**config.mk**
```make
export PLATFORM = asap7
export DESIGN_NAME = seq_muldiv_unit_flat
export DESIGN_NICKNAME = d
export VERILOG_FILES = /design/src/rtl/seq_muldiv_unit_if.sv /design/src/rtl/seq_muldiv_unit.sv /design/src/flat_wrapper.sv
export SDC_FILE = /design/constraint.sdc
export NUM_CORES = 1
export LEC_CHECK = 0
export ABC_AREA = 0
export BUFFER_PORTS_ARGS = -buffer_cell BUFx2_ASAP7_75t_R
export CORE_MARGIN = 1
export CORE_UTILIZATION = 45
export CORNER = WC
export CTS_BUF_LIST = BUFx4_ASAP7_75t_R BUFx8_ASAP7_75t_R BUFx16f_ASAP7_75t_R
export CTS_CLUSTER_SIZE = 30
export DETAILED_ROUTE_END_ITERATION = 6
export PLACE_DENSITY = 0.71
export SETUP_SLACK_MARGIN = 15.0
export SYNTH_ARGS = -nofsm -noshare
export SYNTH_HDL_FRONTEND = slang
export SYNTH_SLANG_ARGS = --single-unit
```
**constraint.sdc**
```tcl
# times in ps, capacitances in fF
create_clock -name clk -period 1620 [get_ports clk]
set_input_delay 324 -clock clk [delete_from_list [all_inputs] [get_ports clk]]
set_output_delay 324 -clock clk [all_outputs]
set_load 1 [all_outputs]
```
**src/rtl/seq_muldiv_unit_if.sv**
```systemverilog
// Request and write-back bundle between the register file and seq_muldiv_unit.
// The master issues operations; the slave (the unit) returns results.
interface seq_muldiv_unit_if #(
    parameter int unsigned WIDTH = 8,
    parameter int unsigned AW    = 3
);
    logic             start;
    logic [1:0]       op;
    logic [WIDTH-1:0] a;
    logic [WIDTH-1:0] b;
    logic [AW-1:0]    dest;
    logic             busy;
    logic             done;
    logic [WIDTH-1:0] wb_data;
    logic [AW-1:0]    wb_addr;
    logic             wb_en;
    logic [WIDTH-1:0] hi;
    logic             div_by_zero;

    modport master (
        output start, op, a, b, dest,
        input  busy, done, wb_data, wb_addr, wb_en, hi, div_by_zero
    );

    modport slave (
        input  start, op, a, b, dest,
        output busy, done, wb_data, wb_addr, wb_en, hi, div_by_zero
    );
endinterface

```
**src/rtl/seq_muldiv_unit.sv**
```systemverilog
// Bit-serial multiply/divide unit that writes results back through its own write port.
// Define MULDIV_SIGNED_EN to enable two's-complement signed mode selected by op[1].
module seq_muldiv_unit #(
    parameter int unsigned WIDTH = 8,
    parameter int unsigned AW    = 3
) (
    input logic              clk,
    input logic              rst,
    seq_muldiv_unit_if.slave bus
);
    localparam int unsigned   CW      = (WIDTH > 1) ? $clog2(WIDTH) : 1;
    localparam logic [CW-1:0] CntLast = CW'(WIDTH - 1);

    typedef enum logic [1:0] {StIdle, StRun, StWb} state_e;

    state_e           state_q, state_d;
    logic [CW-1:0]    cnt_q, cnt_d;
    logic             is_div_q, is_div_d;
    logic [WIDTH-1:0] opnd_q, opnd_d;  // multiplicand for MUL, divisor for DIV
    logic [WIDTH-1:0] acc_hi_q, acc_hi_d, acc_lo_q, acc_lo_d;
    logic [AW-1:0]    dest_q, dest_d;
    logic             busy_q, busy_d, done_q, done_d, wb_en_q, wb_en_d, dbz_q, dbz_d;
    logic [WIDTH-1:0] wb_data_q, wb_data_d, hi_q, hi_d;
    logic [AW-1:0]    wb_addr_q, wb_addr_d;

    logic [WIDTH:0]   mul_sum, div_trial;
    logic [WIDTH-1:0] step_hi, step_lo, res_hi, res_lo, in_a, in_b;

`ifdef MULDIV_SIGNED_EN
    logic               neg_lo_q, neg_lo_d, neg_hi_q, neg_hi_d, sign_a, sign_b;
    logic [2*WIDTH-1:0] prod_neg;

    always_comb begin
        sign_a = bus.op[1] & bus.a[WIDTH-1];
        sign_b = bus.op[1] & bus.b[WIDTH-1];
        in_a   = sign_a ? -bus.a : bus.a;
        in_b   = sign_b ? -bus.b : bus.b;
    end
`else
    logic unused_op;
    assign unused_op = bus.op[1];
    assign in_a      = bus.a;
    assign in_b      = bus.b;
`endif

    // One datapath step: MUL shifts the product right, DIV shifts the remainder left.
    always_comb begin
        mul_sum   = {1'b0, acc_hi_q} + (acc_lo_q[0] ? {1'b0, opnd_q} : '0);
        div_trial = {acc_hi_q, acc_lo_q[WIDTH-1]} - {1'b0, opnd_q};
        if (!is_div_q) begin
            step_hi = mul_sum[WIDTH:1];
            step_lo = {mul_sum[0], acc_lo_q[WIDTH-1:1]};
        end else if (!div_trial[WIDTH]) begin
            step_hi = div_trial[WIDTH-1:0];
            step_lo = {acc_lo_q[WIDTH-2:0], 1'b1};
        end else begin
            step_hi = {acc_hi_q[WIDTH-2:0], acc_lo_q[WIDTH-1]};
            step_lo = {acc_lo_q[WIDTH-2:0], 1'b0};
        end
    end

    always_comb begin
        res_hi = step_hi;
        res_lo = step_lo;
`ifdef MULDIV_SIGNED_EN
        prod_neg = -{step_hi, step_lo};
        if (is_div_q) begin
            if (neg_lo_q) res_lo = -step_lo;
            if (neg_hi_q) res_hi = -step_hi;
        end else if (neg_lo_q) begin
            {res_hi, res_lo} = prod_neg;
        end
`endif
    end

    always_comb begin
        state_d   = state_q;
        cnt_d     = cnt_q;
        is_div_d  = is_div_q;
        opnd_d    = opnd_q;
        acc_hi_d  = acc_hi_q;
        acc_lo_d  = acc_lo_q;
        dest_d    = dest_q;
        busy_d    = busy_q;
        done_d    = 1'b0;
        wb_en_d   = 1'b0;
        dbz_d     = dbz_q;
        wb_data_d = wb_data_q;
        hi_d      = hi_q;
        wb_addr_d = wb_addr_q;
`ifdef MULDIV_SIGNED_EN
        neg_lo_d  = neg_lo_q;
        neg_hi_d  = neg_hi_q;
`endif
        unique case (state_q)
            StIdle: begin
                if (bus.start) begin
                    is_div_d = bus.op[0];
                    dest_d   = bus.dest;
                    busy_d   = 1'b1;
                    cnt_d    = '0;
                    opnd_d   = bus.op[0] ? in_b : in_a;
                    acc_lo_d = bus.op[0] ? in_a : in_b;
                    acc_hi_d = '0;
`ifdef MULDIV_SIGNED_EN
                    neg_lo_d = sign_a ^ sign_b;
                    neg_hi_d = sign_a;
`endif
                    if (bus.op[0] && bus.b == '0) begin
                        state_d   = StWb;
                        done_d    = 1'b1;
                        wb_en_d   = (bus.dest != '0);
                        wb_addr_d = bus.dest;
                        wb_data_d = '1;
                        hi_d      = bus.a;
                        dbz_d     = 1'b1;
                    end else begin
                        state_d = StRun;
                    end
                end
            end
            StRun: begin
                acc_hi_d = step_hi;
                acc_lo_d = step_lo;
                cnt_d    = cnt_q + 1'b1;
                if (cnt_q == CntLast) begin
                    state_d   = StWb;
                    done_d    = 1'b1;
                    wb_en_d   = (dest_q != '0);
                    wb_addr_d = dest_q;
                    wb_data_d = res_lo;
                    hi_d      = res_hi;
                    dbz_d     = 1'b0;
                end
            end
            StWb: begin
                state_d = StIdle;
                busy_d  = 1'b0;
            end
            default: state_d = StIdle;
        endcase
    end

    always_ff @(posedge clk or negedge rst) begin
        if (!rst) begin
            state_q   <= StIdle;
            cnt_q     <= '0;
            is_div_q  <= 1'b0;
            opnd_q    <= '0;
            acc_hi_q  <= '0;
            acc_lo_q  <= '0;
            dest_q    <= '0;
            busy_q    <= 1'b0;
            done_q    <= 1'b0;
            wb_en_q   <= 1'b0;
            dbz_q     <= 1'b0;
            wb_data_q <= '0;
            hi_q      <= '0;
            wb_addr_q <= '0;
`ifdef MULDIV_SIGNED_EN
            neg_lo_q  <= 1'b0;
            neg_hi_q  <= 1'b0;
`endif
        end else begin
            state_q   <= state_d;
            cnt_q     <= cnt_d;
            is_div_q  <= is_div_d;
            opnd_q    <= opnd_d;
            acc_hi_q  <= acc_hi_d;
            acc_lo_q  <= acc_lo_d;
            dest_q    <= dest_d;
            busy_q    <= busy_d;
            done_q    <= done_d;
            wb_en_q   <= wb_en_d;
            dbz_q     <= dbz_d;
            wb_data_q <= wb_data_d;
            hi_q      <= hi_d;
            wb_addr_q <= wb_addr_d;
`ifdef MULDIV_SIGNED_EN
            neg_lo_q  <= neg_lo_d;
            neg_hi_q  <= neg_hi_d;
`endif
        end
    end

    assign bus.busy        = busy_q;
    assign bus.done        = done_q;
    assign bus.wb_en       = wb_en_q;
    assign bus.wb_data     = wb_data_q;
    assign bus.wb_addr     = wb_addr_q;
    assign bus.hi          = hi_q;
    assign bus.div_by_zero = dbz_q;
endmodule

```
**src/flat_wrapper.sv**
```systemverilog
// flat-port wrapper written by rule: the top's interface ports become plain ports
module seq_muldiv_unit_flat 
#(
    parameter int unsigned WIDTH = 8,
    parameter int unsigned AW    = 3
)
  (clk, rst, bus_start, bus_op, bus_a, bus_b, bus_dest, bus_busy, bus_done, bus_wb_data, bus_wb_addr, bus_wb_en, bus_hi, bus_div_by_zero);
  seq_muldiv_unit_if #(.WIDTH(WIDTH), .AW(AW)) bus_i ();
  input logic clk;
  input logic rst;
  input wire logic [$bits(bus_i.start)-1:0] bus_start;
  input wire logic [$bits(bus_i.op)-1:0] bus_op;
  input wire logic [$bits(bus_i.a)-1:0] bus_a;
  input wire logic [$bits(bus_i.b)-1:0] bus_b;
  input wire logic [$bits(bus_i.dest)-1:0] bus_dest;
  output wire logic [$bits(bus_i.busy)-1:0] bus_busy;
  output wire logic [$bits(bus_i.done)-1:0] bus_done;
  output wire logic [$bits(bus_i.wb_data)-1:0] bus_wb_data;
  output wire logic [$bits(bus_i.wb_addr)-1:0] bus_wb_addr;
  output wire logic [$bits(bus_i.wb_en)-1:0] bus_wb_en;
  output wire logic [$bits(bus_i.hi)-1:0] bus_hi;
  output wire logic [$bits(bus_i.div_by_zero)-1:0] bus_div_by_zero;
  assign bus_i.start = bus_start;
  assign bus_i.op = bus_op;
  assign bus_i.a = bus_a;
  assign bus_i.b = bus_b;
  assign bus_i.dest = bus_dest;
  assign bus_busy = bus_i.busy;
  assign bus_done = bus_i.done;
  assign bus_wb_data = bus_i.wb_data;
  assign bus_wb_addr = bus_i.wb_addr;
  assign bus_wb_en = bus_i.wb_en;
  assign bus_hi = bus_i.hi;
  assign bus_div_by_zero = bus_i.div_by_zero;
  seq_muldiv_unit #(.WIDTH(WIDTH), .AW(AW)) u_core (.clk(clk), .rst(rst), .bus(bus_i));
endmodule
```
==> results of run 1 <==
==> area by class of cell <==
class / instances / area [sq um]
Inverter: 60 / 2.70
Tap cell: 84 / 2.45
Multi-Input combinational cell: 310 / 33.7
Clock buffer: 6 / 0.612
Fill cell: 703 / 64.7
Tie cell: 56 / 2.45
Sequential cell: 56 / 21.2
Timing Repair Buffer: 49 / 3.59
Clock inverter: 2 / 0.190
==> critical path, delay by kind of cell <==
family | cells | cell delay [ps]
buf+inv | 3 | 234
simple gates | 4 | 280
compound gates | 1 | 56
==> synthesized netlist by cell type (4+ instances only) <==
cell type	n	area share, %
NAND2x1	30	4.3
AO22x1	5	1.1
MAJx2	6	1.3
XNOR2x2	14	3.7
OA211x2	27	5.2
OR3x1	29	4.2
INVx1	57	4.1
AO32x1	8	1.5
OA21x2	27	4.5
BUFx6f	4	0.95
OR2x2	4	0.57
BUFx2	28	3.3
OAI22x1	4	0.95
OAI21x1	14	2.7
AND2x2	21	3.0
NOR2x1	17	2.4
OR4x1	5	0.83
AO21x1	42	6.0
AND4x1	4	0.67
DFFASRHQNx1	56	35
AOI211x1	4	1.1
AOI21x1	16	3.1
AND3x1	11	1.6
==> path summary, 6_finish.rpt <==
check	from	endpoint	cells after the start
worst max-delay path	bus_op[0]	u_core.bus.hi[6]	8
min in group asynchronous	rst	u_core.bus.hi[3]	1
worst min-delay path	u_core.bus.hi[0]	u_core.bus.hi[0]	1
max in group asynchronous	rst	u_core.acc_hi_q[7]	2
worst max register to register	u_core.state_q[1]	u_core.bus.wb_addr[2]	6
worst min register to register	u_core.bus.hi[0]	u_core.bus.hi[0]	1
==> logic make-up (layout without fill, tap and decap cells) <==
kind of cell / Yosys count / count (layout)
AOI/OAI and AO/OA: 156 / 156
xor gates and xnor gates: 19 / 19
adders and majority gates: 9 / 9
buffers and inverters: 97 / 117
DFF: 56 / 56
other: 1 / 56
and+or+nand+nor: 126 / 126
==> report_power, final <==
group | switching [mW] | internal [mW] | total, mW | leakage (nW)
combinational | 0.0815 | 0.0883 | 0.170 | 448
sequential | 0.0209 | 0.0545 | 0.0755 | 138
clock | 0.0105 | 0.00585 | 0.0164 | 13.1
total | 0.113 | 0.149 | 0.262 | 599
==> through the flow <==
| step | util, % | std cells |
|---|---|---|
| floorplan | - | 519 |
| global placement | 50.2 | 615 |
| detailed placement | 50.2 | 615 |
| CTS | 50.8 | 623 |
| global route | 50.8 | 623 |
| finish | 50.8 | 623 |
==> layer usage <==
metal / up-vias / GRT usage (%) / wire (um)
M7: - / 0 / 0
M5: 0 / 1.44 / 27
M3: 334 / 17.1 / 619
M2: 2502 / 21.8 / 493
M4: 31 / 2.41 / 160
M6: 0 / 0 / 0
M1: 1669 / - / -
==> state kept, by name, summed over array words and instances, names as in the netlist <==
name / count
u_core.bus.done: 1
u_core.bus.busy: 1
u_core.acc_lo_q: 8
u_core.bus.div_by_zero: 1
u_core.bus.hi: 8
u_core.state_q: 2
u_core.opnd_q: 8
u_core.bus.wb_addr: 3
u_core.dest_q: 3
u_core.is_div_q: 1
u_core.acc_hi_q: 8
u_core.cnt_q: 3
u_core.bus.wb_data: 8
u_core.bus.wb_en: 1
==> metrics.md, run 1 <==
| Metric | Value |
|---|---|
| RSZ-0062 raised after global routing | no |
| Hold crit path type | flip-flop to flip-flop |
| Post-synth cell types | 41 |
| Adder-cell share of the synthesized area | 2.29% |
| Simple logic cell fraction of the synthesized area | 19.0% |
| Routed Antenna Nets | 0 |
| Core ar. | between 100 and 150 sq um |
| Clock buffer count from CTS | 5 |
| Synth-to-Final Area Change | 9.49% |
| # rows | 42 |
| Post-CTS sizing | 0 |
| Ant diodes | 0 |
| Hold buffer count at cts | 0 |
| Clock transition at path regs | 49 ps |
| Worst EP required | 1703 ps |
| Design Area, Final | around 67 sq um |
| Critical Path, Cell by Cell | BUFx2 > INVx1 > OR4x1 > NOR2x1 > NOR2x1 > BUFx2 > OR3x1 > OA211x2 |
| Max cap viols | 0 |
| Drt drc | 0 |
| First-pass GRT wire length | 2.06 mm |
| Fraction of registers with async set/reset | 100% |
| Most common flop cell mapped by yosys | DFFASRHQNx1 |
| Outcome | finished clean |
| Commonest cells after routing, fill and taps aside | INVx1 (57), DFFASRHQNx1 (56), TIEHIx1 (56) |
| FF+latch count, synth | 56 |
| CTS sink count | 56 |
| CP max-delay cell | NOR2x1 |
| Vias in the first global route | 4,085 |
| Total GRT Usage | 8.76% |
| Seq/Total Area, Yosys | 34.7% |
| PD cells | slightly below 4000 mW/mm^2 |
| CTS tree | built |
| Kind of critical path | input pin to flip-flop |
| Starting DRT DRC Count | 107 |
| Synth Area per Inst | 0.132 sq um |
| Crit Path Max Fanout | 24 |
| Latest clock arrival within the worst-skew pair | about 90 ps |
| Period utilization | approximately half |
| R2R Setup Slk | 912 ps |
| XOR/XNOR Fraction of Synth Area | between 5 and 6% |
| Max VDD drop | approximately 1.1 mV |
| Die width | 13.7 um |
| Mapped Area | about 61 sq um |
| Drt wl/cell | around 2.1 um |
| CTS max path bufs | 2 |
| Total power | between 0.2 and 0.3 mW |
| Max Freq | 1.22 GHz |
| Via density per instance | 7.28 |
| Final Skew | approximately 6.6 ps |
| Hold Vio Cnt, Final | 0 |
| Setup tns final | 0 ps |
| Nets | 565 |
| Post-synthesis compound-gate area fraction | 28.8% |
| Leakage | 599 nW |
| Cells after synthesis | 464 |
| Total grt overflow | 0 |
| Post-DP HPWL | slightly below 1 mm |
| I/O pin count | 47 |
| Warnings, synthesis | 1 |
| # Post-CTS Setup Buffers | 0 |
| Largest family of logic cells by synthesized area | compound AO/OA/AOI/OAI gates |
| Slew Limit Fails | 0 |
| Placed cell areas | about 66 sq um |
| Commonest non-fill, non-tap cell in the layout | INVx1 |
| Routed wire length | around 1.3 mm |
| Finish-stage setup viols | 0 |
| Root buffer cell | BUFx4 |
| Setup WS post-layout | ~800 ps |
| Placer congestion estimate | 0.543 |
| Starting Density | 46.4% |
| Htree depth | 2 |
| Via count | 4,536 |
| Startpoint Class | input pin |
| CP max stage delay | 91 ps |
| Data arrival time of the worst path | 902 ps |
| Die Y | 13.7 um |
| Share of post-route cells with drive strength above 1 | 31.2% |
| Die ar. | 186 sq um |
| Slew margin rel. | 31.7% |
| DR pass1 iterations | 3 |
| Actual slew at the worst max-slew pin | roughly 220 ps |
| Fin crit period | between 800 and 900 ps |
| Place WS | 714 ps |
| WHS | ~83 ps |
| CP Capture Type | flip-flop |
| PortBufs | 45 |
| Pin count of the biggest net entering global routing | 32 |
No activity file was read; power rests on OpenSTA's default activity.
==> inputs of run 2 (changes only) <==
clock period = 860 ps   (was 1620 ps; I/O delays follow)
==> run 2 against run 1 <==
Compared with the run above:
- critical endpoint is now u_core.bus.wb_addr[1]
- critical path depth shrank 1
- global-route usage about the same
- largest power group unchanged
- sequential power is 88% higher
- power increased by 89%
- design area rose by 0.30%
- die area is the same
- count of clock-buffer cells in the layout decreased by 1
- clock power grew 84%
==> metrics.md, run 2 (same netlist as run 1, synthesis figures left out) <==
| Metric | Value |
|---|---|
| Reg-to-Reg Start | u_core.state_q[0] |
| Total grt overflow | 0 |
| Root buffer cell | BUFx4 |
| Final instance count without filler cells | 626 |
| Reg2Reg Depth | 7 |
| Leakage | 604 nW |
| Synth-to-Final Area Change | 9.83% |
| Share of post-route cells with drive strength above 1 | 31.5% |
| Total power | ~0.49 mW |
| Hold buffer count at cts | 0 |
| Place WS | approximately 99 ps |
| # Post-CTS Setup Buffers | 0 |
| CTS sink count | 56 |
| Starting DRT DRC Count | 77 |
| Drt wl/cell | around 2.1 um |
| Wire length on M4 | approximately 130 um |
| Finish-stage setup viols | 0 |
| Vias in the first global route | 4,022 |
| Crit Path Max Fanout | 12 |
| Starting Density | around 46% |
| Startpoint Class | flip-flop |
| CP Capture Type | flip-flop |
| Filler cell count | 707 |
| Worst EP required | roughly 930 ps |
| Highest Signal Layer | M5 |
| Core ar. | 132 sq um |
| First-pass GRT wire length | 2.06 mm |
| Post-DP HPWL | 1.01 mm |
| Kind of critical path | flip-flop to flip-flop |
| Commonest non-fill, non-tap cell in the layout | INVx1 |
| Beginning of the worst hold path | u_core.bus.wb_addr[2] |
| M2 wire length | between 500 and 600 um |
| PD cells | 7360 mW/mm^2 |
| Max VDD drop | 1.70 mV |
| Ant diodes | 0 |
| Setup WS post-layout | approximately 190 ps |
| # rows | 42 |
| Inst Count DP | 618 |
| Register area | 21.2 sq um |
| I/O pin count | 47 |
| Die width | 13.7 um |
| Setup tns final | 0 ps |
| Nets | 568 |
| Routed Antenna Nets | 0 |
| Clock buffer count from CTS | 5 |
| WHS | 83.6 ps |
| Clock transition at path regs | 48 ps |
| Design Area, Final | roughly 67 sq um |
| Placer congestion estimate | 0.544 |
| Pin count of the biggest net entering global routing | 32 |
| Hold crit path type | flip-flop to flip-flop |
| Period utilization | 78.0% |
| Final Skew | 6.79 ps |
| Slew Limit Fails | 0 |
| Outcome | finished clean |
| Max Freq | 1.49 GHz |
| Die Y | 13.7 um |
| Actual slew at the worst max-slew pin | 212 ps |
| RSZ-0062 raised after global routing | no |
| Placed cell areas | 66.3 sq um |
| DR pass1 iterations | 3 |
| Drt drc | 0 |
| Via density per instance | between 7 and 8 |
| CTS tree | built |
| Final Core Density | 51.0% |
| R2R Setup Slk | 189 ps |
| CTS max path bufs | 2 |
| Routed wire length | 1.32 mm |
| Die ar. | 186 sq um |
| Area of the multi-input gates | 33.7 sq um |
| Reg-to-reg critical path endpoint | u_core.bus.wb_addr[1] |
| Via count | 4,584 |
| Hold endpoint | u_core.bus.wb_addr[2] |
| Total GRT Usage | 8.75% |
| Fin crit period | 671 ps |
| Latest clock arrival within the worst-skew pair | 88 ps |
| Post-CTS sizing | 0 |
| Htree depth | 2 |
| Max cap viols | 0 |
| Slew margin rel. | 33.7% |
| Wire length on M3 | between 600 and 700 um |
| Hold Vio Cnt, Final | 0 |
| Hold depth | 1 |
| Commonest cells after routing, fill and taps aside | INVx1 (57), DFFASRHQNx1 (56), TIEHIx1 (56) |
| Data arrival time of the worst path | about 740 ps |
| PortBufs | 45 |
[run 2: worst max-delay path by stage]
stage	start	endpoint	cells after the start
4_1_cts	u_core.state_q[0]	u_core.bus.wb_addr[1]	7
3_5_place_dp	bus_op[0]	u_core.bus.wb_addr[1]	8
3_3_place_gp	bus_op[0]	u_core.bus.wb_addr[1]	8
5_1_grt	u_core.state_q[0]	u_core.bus.wb_addr[0]	7
6_report	u_core.state_q[0]	u_core.bus.wb_addr[1]	7
2_1_floorplan	u_core.opnd_q[0]	u_core.acc_hi_q[7]	12
[run 2: report_power, final]
group          internal, mW  switching (mW)
Sequential            0.103          0.0389
Combinational         0.167           0.155
Clock               0.00993          0.0203
Total                 0.279           0.214
[run 2: area by class of cell]
cell class,count,area share (%)
sequential,56,31.6
clock inverter,3,0.413
inverter,60,4.02
multi-input combinational,310,50.2
tap,84,3.65
tie,56,3.65
clock buffer,5,0.760
timing repair buffer,52,5.67
[run 2: worst max-delay path, cell delays in order, from the launching register on]
cell and delay (ps):
DFFASRHQNx1 124, INVx1 76, NAND2x1 49, NOR2x1 68
NOR2x1 95, INVx1 112, OA211x2 99, AOI21x1 21
[run 2: routing by layer]
| layer | vias to the layer above | track usage [%] |
|---|---|---|
| M1 | 1672 | - |
| M2 | 2566 | 21.7 |
| M3 | 319 | 17.6 |
| M4 | 27 | 1.90 |
| M5 | 0 | 1.37 |
| M6 | 0 | 0 |
| M7 | - | 0 |
==> inputs of run 3 (changes only) <==
PLACE_DENSITY = 0.74   (was 0.71)
clock period = 560 ps   (was 860 ps; I/O delays follow)
==> run 3 against run 2 <==
Compared with the run above:
- the run now ends with setup timing unresolved
- global-route usage up 0.89 points
- power up 65%
- sequential cell count unchanged
- highest routed layer unchanged
==> metrics.md, run 3 (same netlist as run 1, synthesis figures left out) <==
| Metric | Value |
|---|---|
| Slew margin rel. | 23.4% |
| # rows | between 40 and 50 |
| Place WS | -15.0 ps |
| Period utilization | 103% |
| Total GRT Usage | 9.64% |
| M3 Use GR | between 20% and 30% |
| CP Capture Type | flip-flop |
| Latest clock arrival within the worst-skew pair | 91 ps |
| Actual slew at the worst max-slew pin | between 200 and 250 ps |
| Startpoint Class | flip-flop |
| Setup WS post-layout | -17.8 ps |
| M2 wire length | ~490 um |
| Root buffer cell | BUFx4 |
| Wire length on M3 | slightly above 700 um |
| Inst Count DP | 664 |
| Via count | between 4,000 and 5,000 |
| Post-DP HPWL | 1.09 mm |
| Nets | 622 |
| Drt wl/cell | 2.09 um |
| Kind of critical path | flip-flop to flip-flop |
| Placer congestion estimate | 0.595 |
| Slew Limit Fails | 0 |
| Outcome | complete, but fails checks |
| Busiest grt layer | M2 |
| Setup tns final | -92.6 ps |
| M4 GRT Util | 2.01% |
| Ant diodes | 0 |
| Final Skew | 7.33 ps |
| DR pass1 iterations | 4 |
| Max cap viols | 0 |
| Max VDD drop | 3.19 mV |
| Data arrival time of the worst path | 643 ps |
| Die Y | 13.7 um |
| Share of post-route cells with drive strength above 1 | 37.8% |
| PD cells | 11,400 mW/mm^2 |
| Clock buffer count from CTS | 5 |
| Fin crit period | between 500 and 600 ps |
| Total power | 0.813 mW |
| Hold crit path type | input pin to flip-flop |
| Vias in the first global route | 4,523 |
| Final instance count without filler cells | 680 |
| Synth-to-Final Area Change | 16.8% |
| Core ar. | ~130 sq um |
| CTS sink count | between 50 and 60 |
| Drt drc | 0 |
| Via density per instance | 7.21 |
| Htree depth | 2 |
| Starting DRT DRC Count | 103 |
| Pin count of the biggest net entering global routing | 51 |
| Finish-stage setup viols | 14 |
| Leakage | 678 nW |
| RSZ-0062 raised after global routing | yes |
| First-pass GRT wire length | about 2.2 mm |
| Starting Density | 46.4% |
| Commonest cells after routing, fill and taps aside | BUFx2 (93), INVx1 (57), DFFASRHQNx1 (56), TIEHIx1 (56), AO21x1 (42) |
| Die ar. | 186 sq um |
| Clock transition at path regs | 48 ps |
| Crit Path Max Fanout | 6 |
| Routed wire length | 1.42 mm |
| PortBufs | 45 |
| R2R Setup Slk | -18 ps |
| Routed Antenna Nets | 0 |
| CTS max path bufs | 2 |
| Wire length on M4 | approximately 180 um |
| Failing checks | setup timing |
| Hold Vio Cnt, Final | 0 |
| Die width | ~14 um |
| M2 global-route usage | 22.2% |
| WHS | 50.9 ps |
| CTS tree | built |
| Commonest non-fill, non-tap cell in the layout | BUFx2 |
| Max Freq | between 1.5 and 2 GHz |
| I/O pin count | 47 |
| Worst EP required | 625 ps |
| Total grt overflow | 0 |
==> run 3: metal layers <==
metal  share of wire [%]  vias to the layer above
M7                     0                        -
M6                     0                        0
M5                   2.3                        0
M4                    12                       35
M3                    51                      371
M2                    34                     2714
M1                     -                     1781
==> run 3: area by class of cell <==
cell class | count | area (sq um)
fillers | 692 | 60.3
tie cells | 56 | 2.45
repair buffers | 106 | 8.03
inverters | 60 | 2.70
well taps | 84 | 2.45
multi-input cells | 310 | 33.7
clock inverters | 2 | 0.190
flip-flops and latches | 56 | 21.2
clock buffers | 6 | 0.612
==> run 3: worst max-delay path, stage by stage, from the launching register on <==
cell         delay, ps
DFFASRHQNx1        101
INVx1               26
AND2x2              38
FAx1                36
MAJx2               56
OA21x2              43
OR3x2               62
NAND3x2             39
BUFx3               42
AND3x1              39
OR3x1               30
AO32x1              37
==> run 3: worst paths after layout <==
check	cells past startpoint	to	from
max in group asynchronous	2	u_core.opnd_q[2]	rst
min	2	u_core.dest_q[0]	bus_dest[0]
min reg2reg	1	u_core.bus.wb_addr[2]	u_core.bus.wb_addr[2]
min in group asynchronous	1	u_core.opnd_q[1]	rst
max	11	u_core.acc_hi_q[5]	u_core.opnd_q[0]
max reg2reg	11	u_core.acc_hi_q[5]	u_core.opnd_q[0]
==> run 3: stage by stage <==
step	area, sq um	util [%]
floorplan	63.6	-
finish	71.4	54.2
detailed placement	69.8	53.0
CTS	71.5	54.3
global route	71.4	54.2
global placement	69.8	53.0
==> run 3: report_power, final <==
group,internal [mW],switching (mW)
logic,0.294,0.274
registers,0.158,0.0377
clock network,0.0170,0.0318
==> run 3: repair_timing <==
action / 4_1_cts / 5_1_grt
hold buffers: 0 / 0
pin swaps: 8 / 5
endpoints found under the setup margin: 18 / 20
setup buffers: 10 / 1
hold endpoints to repair: 0 / 0
resized for setup: 6 / 1
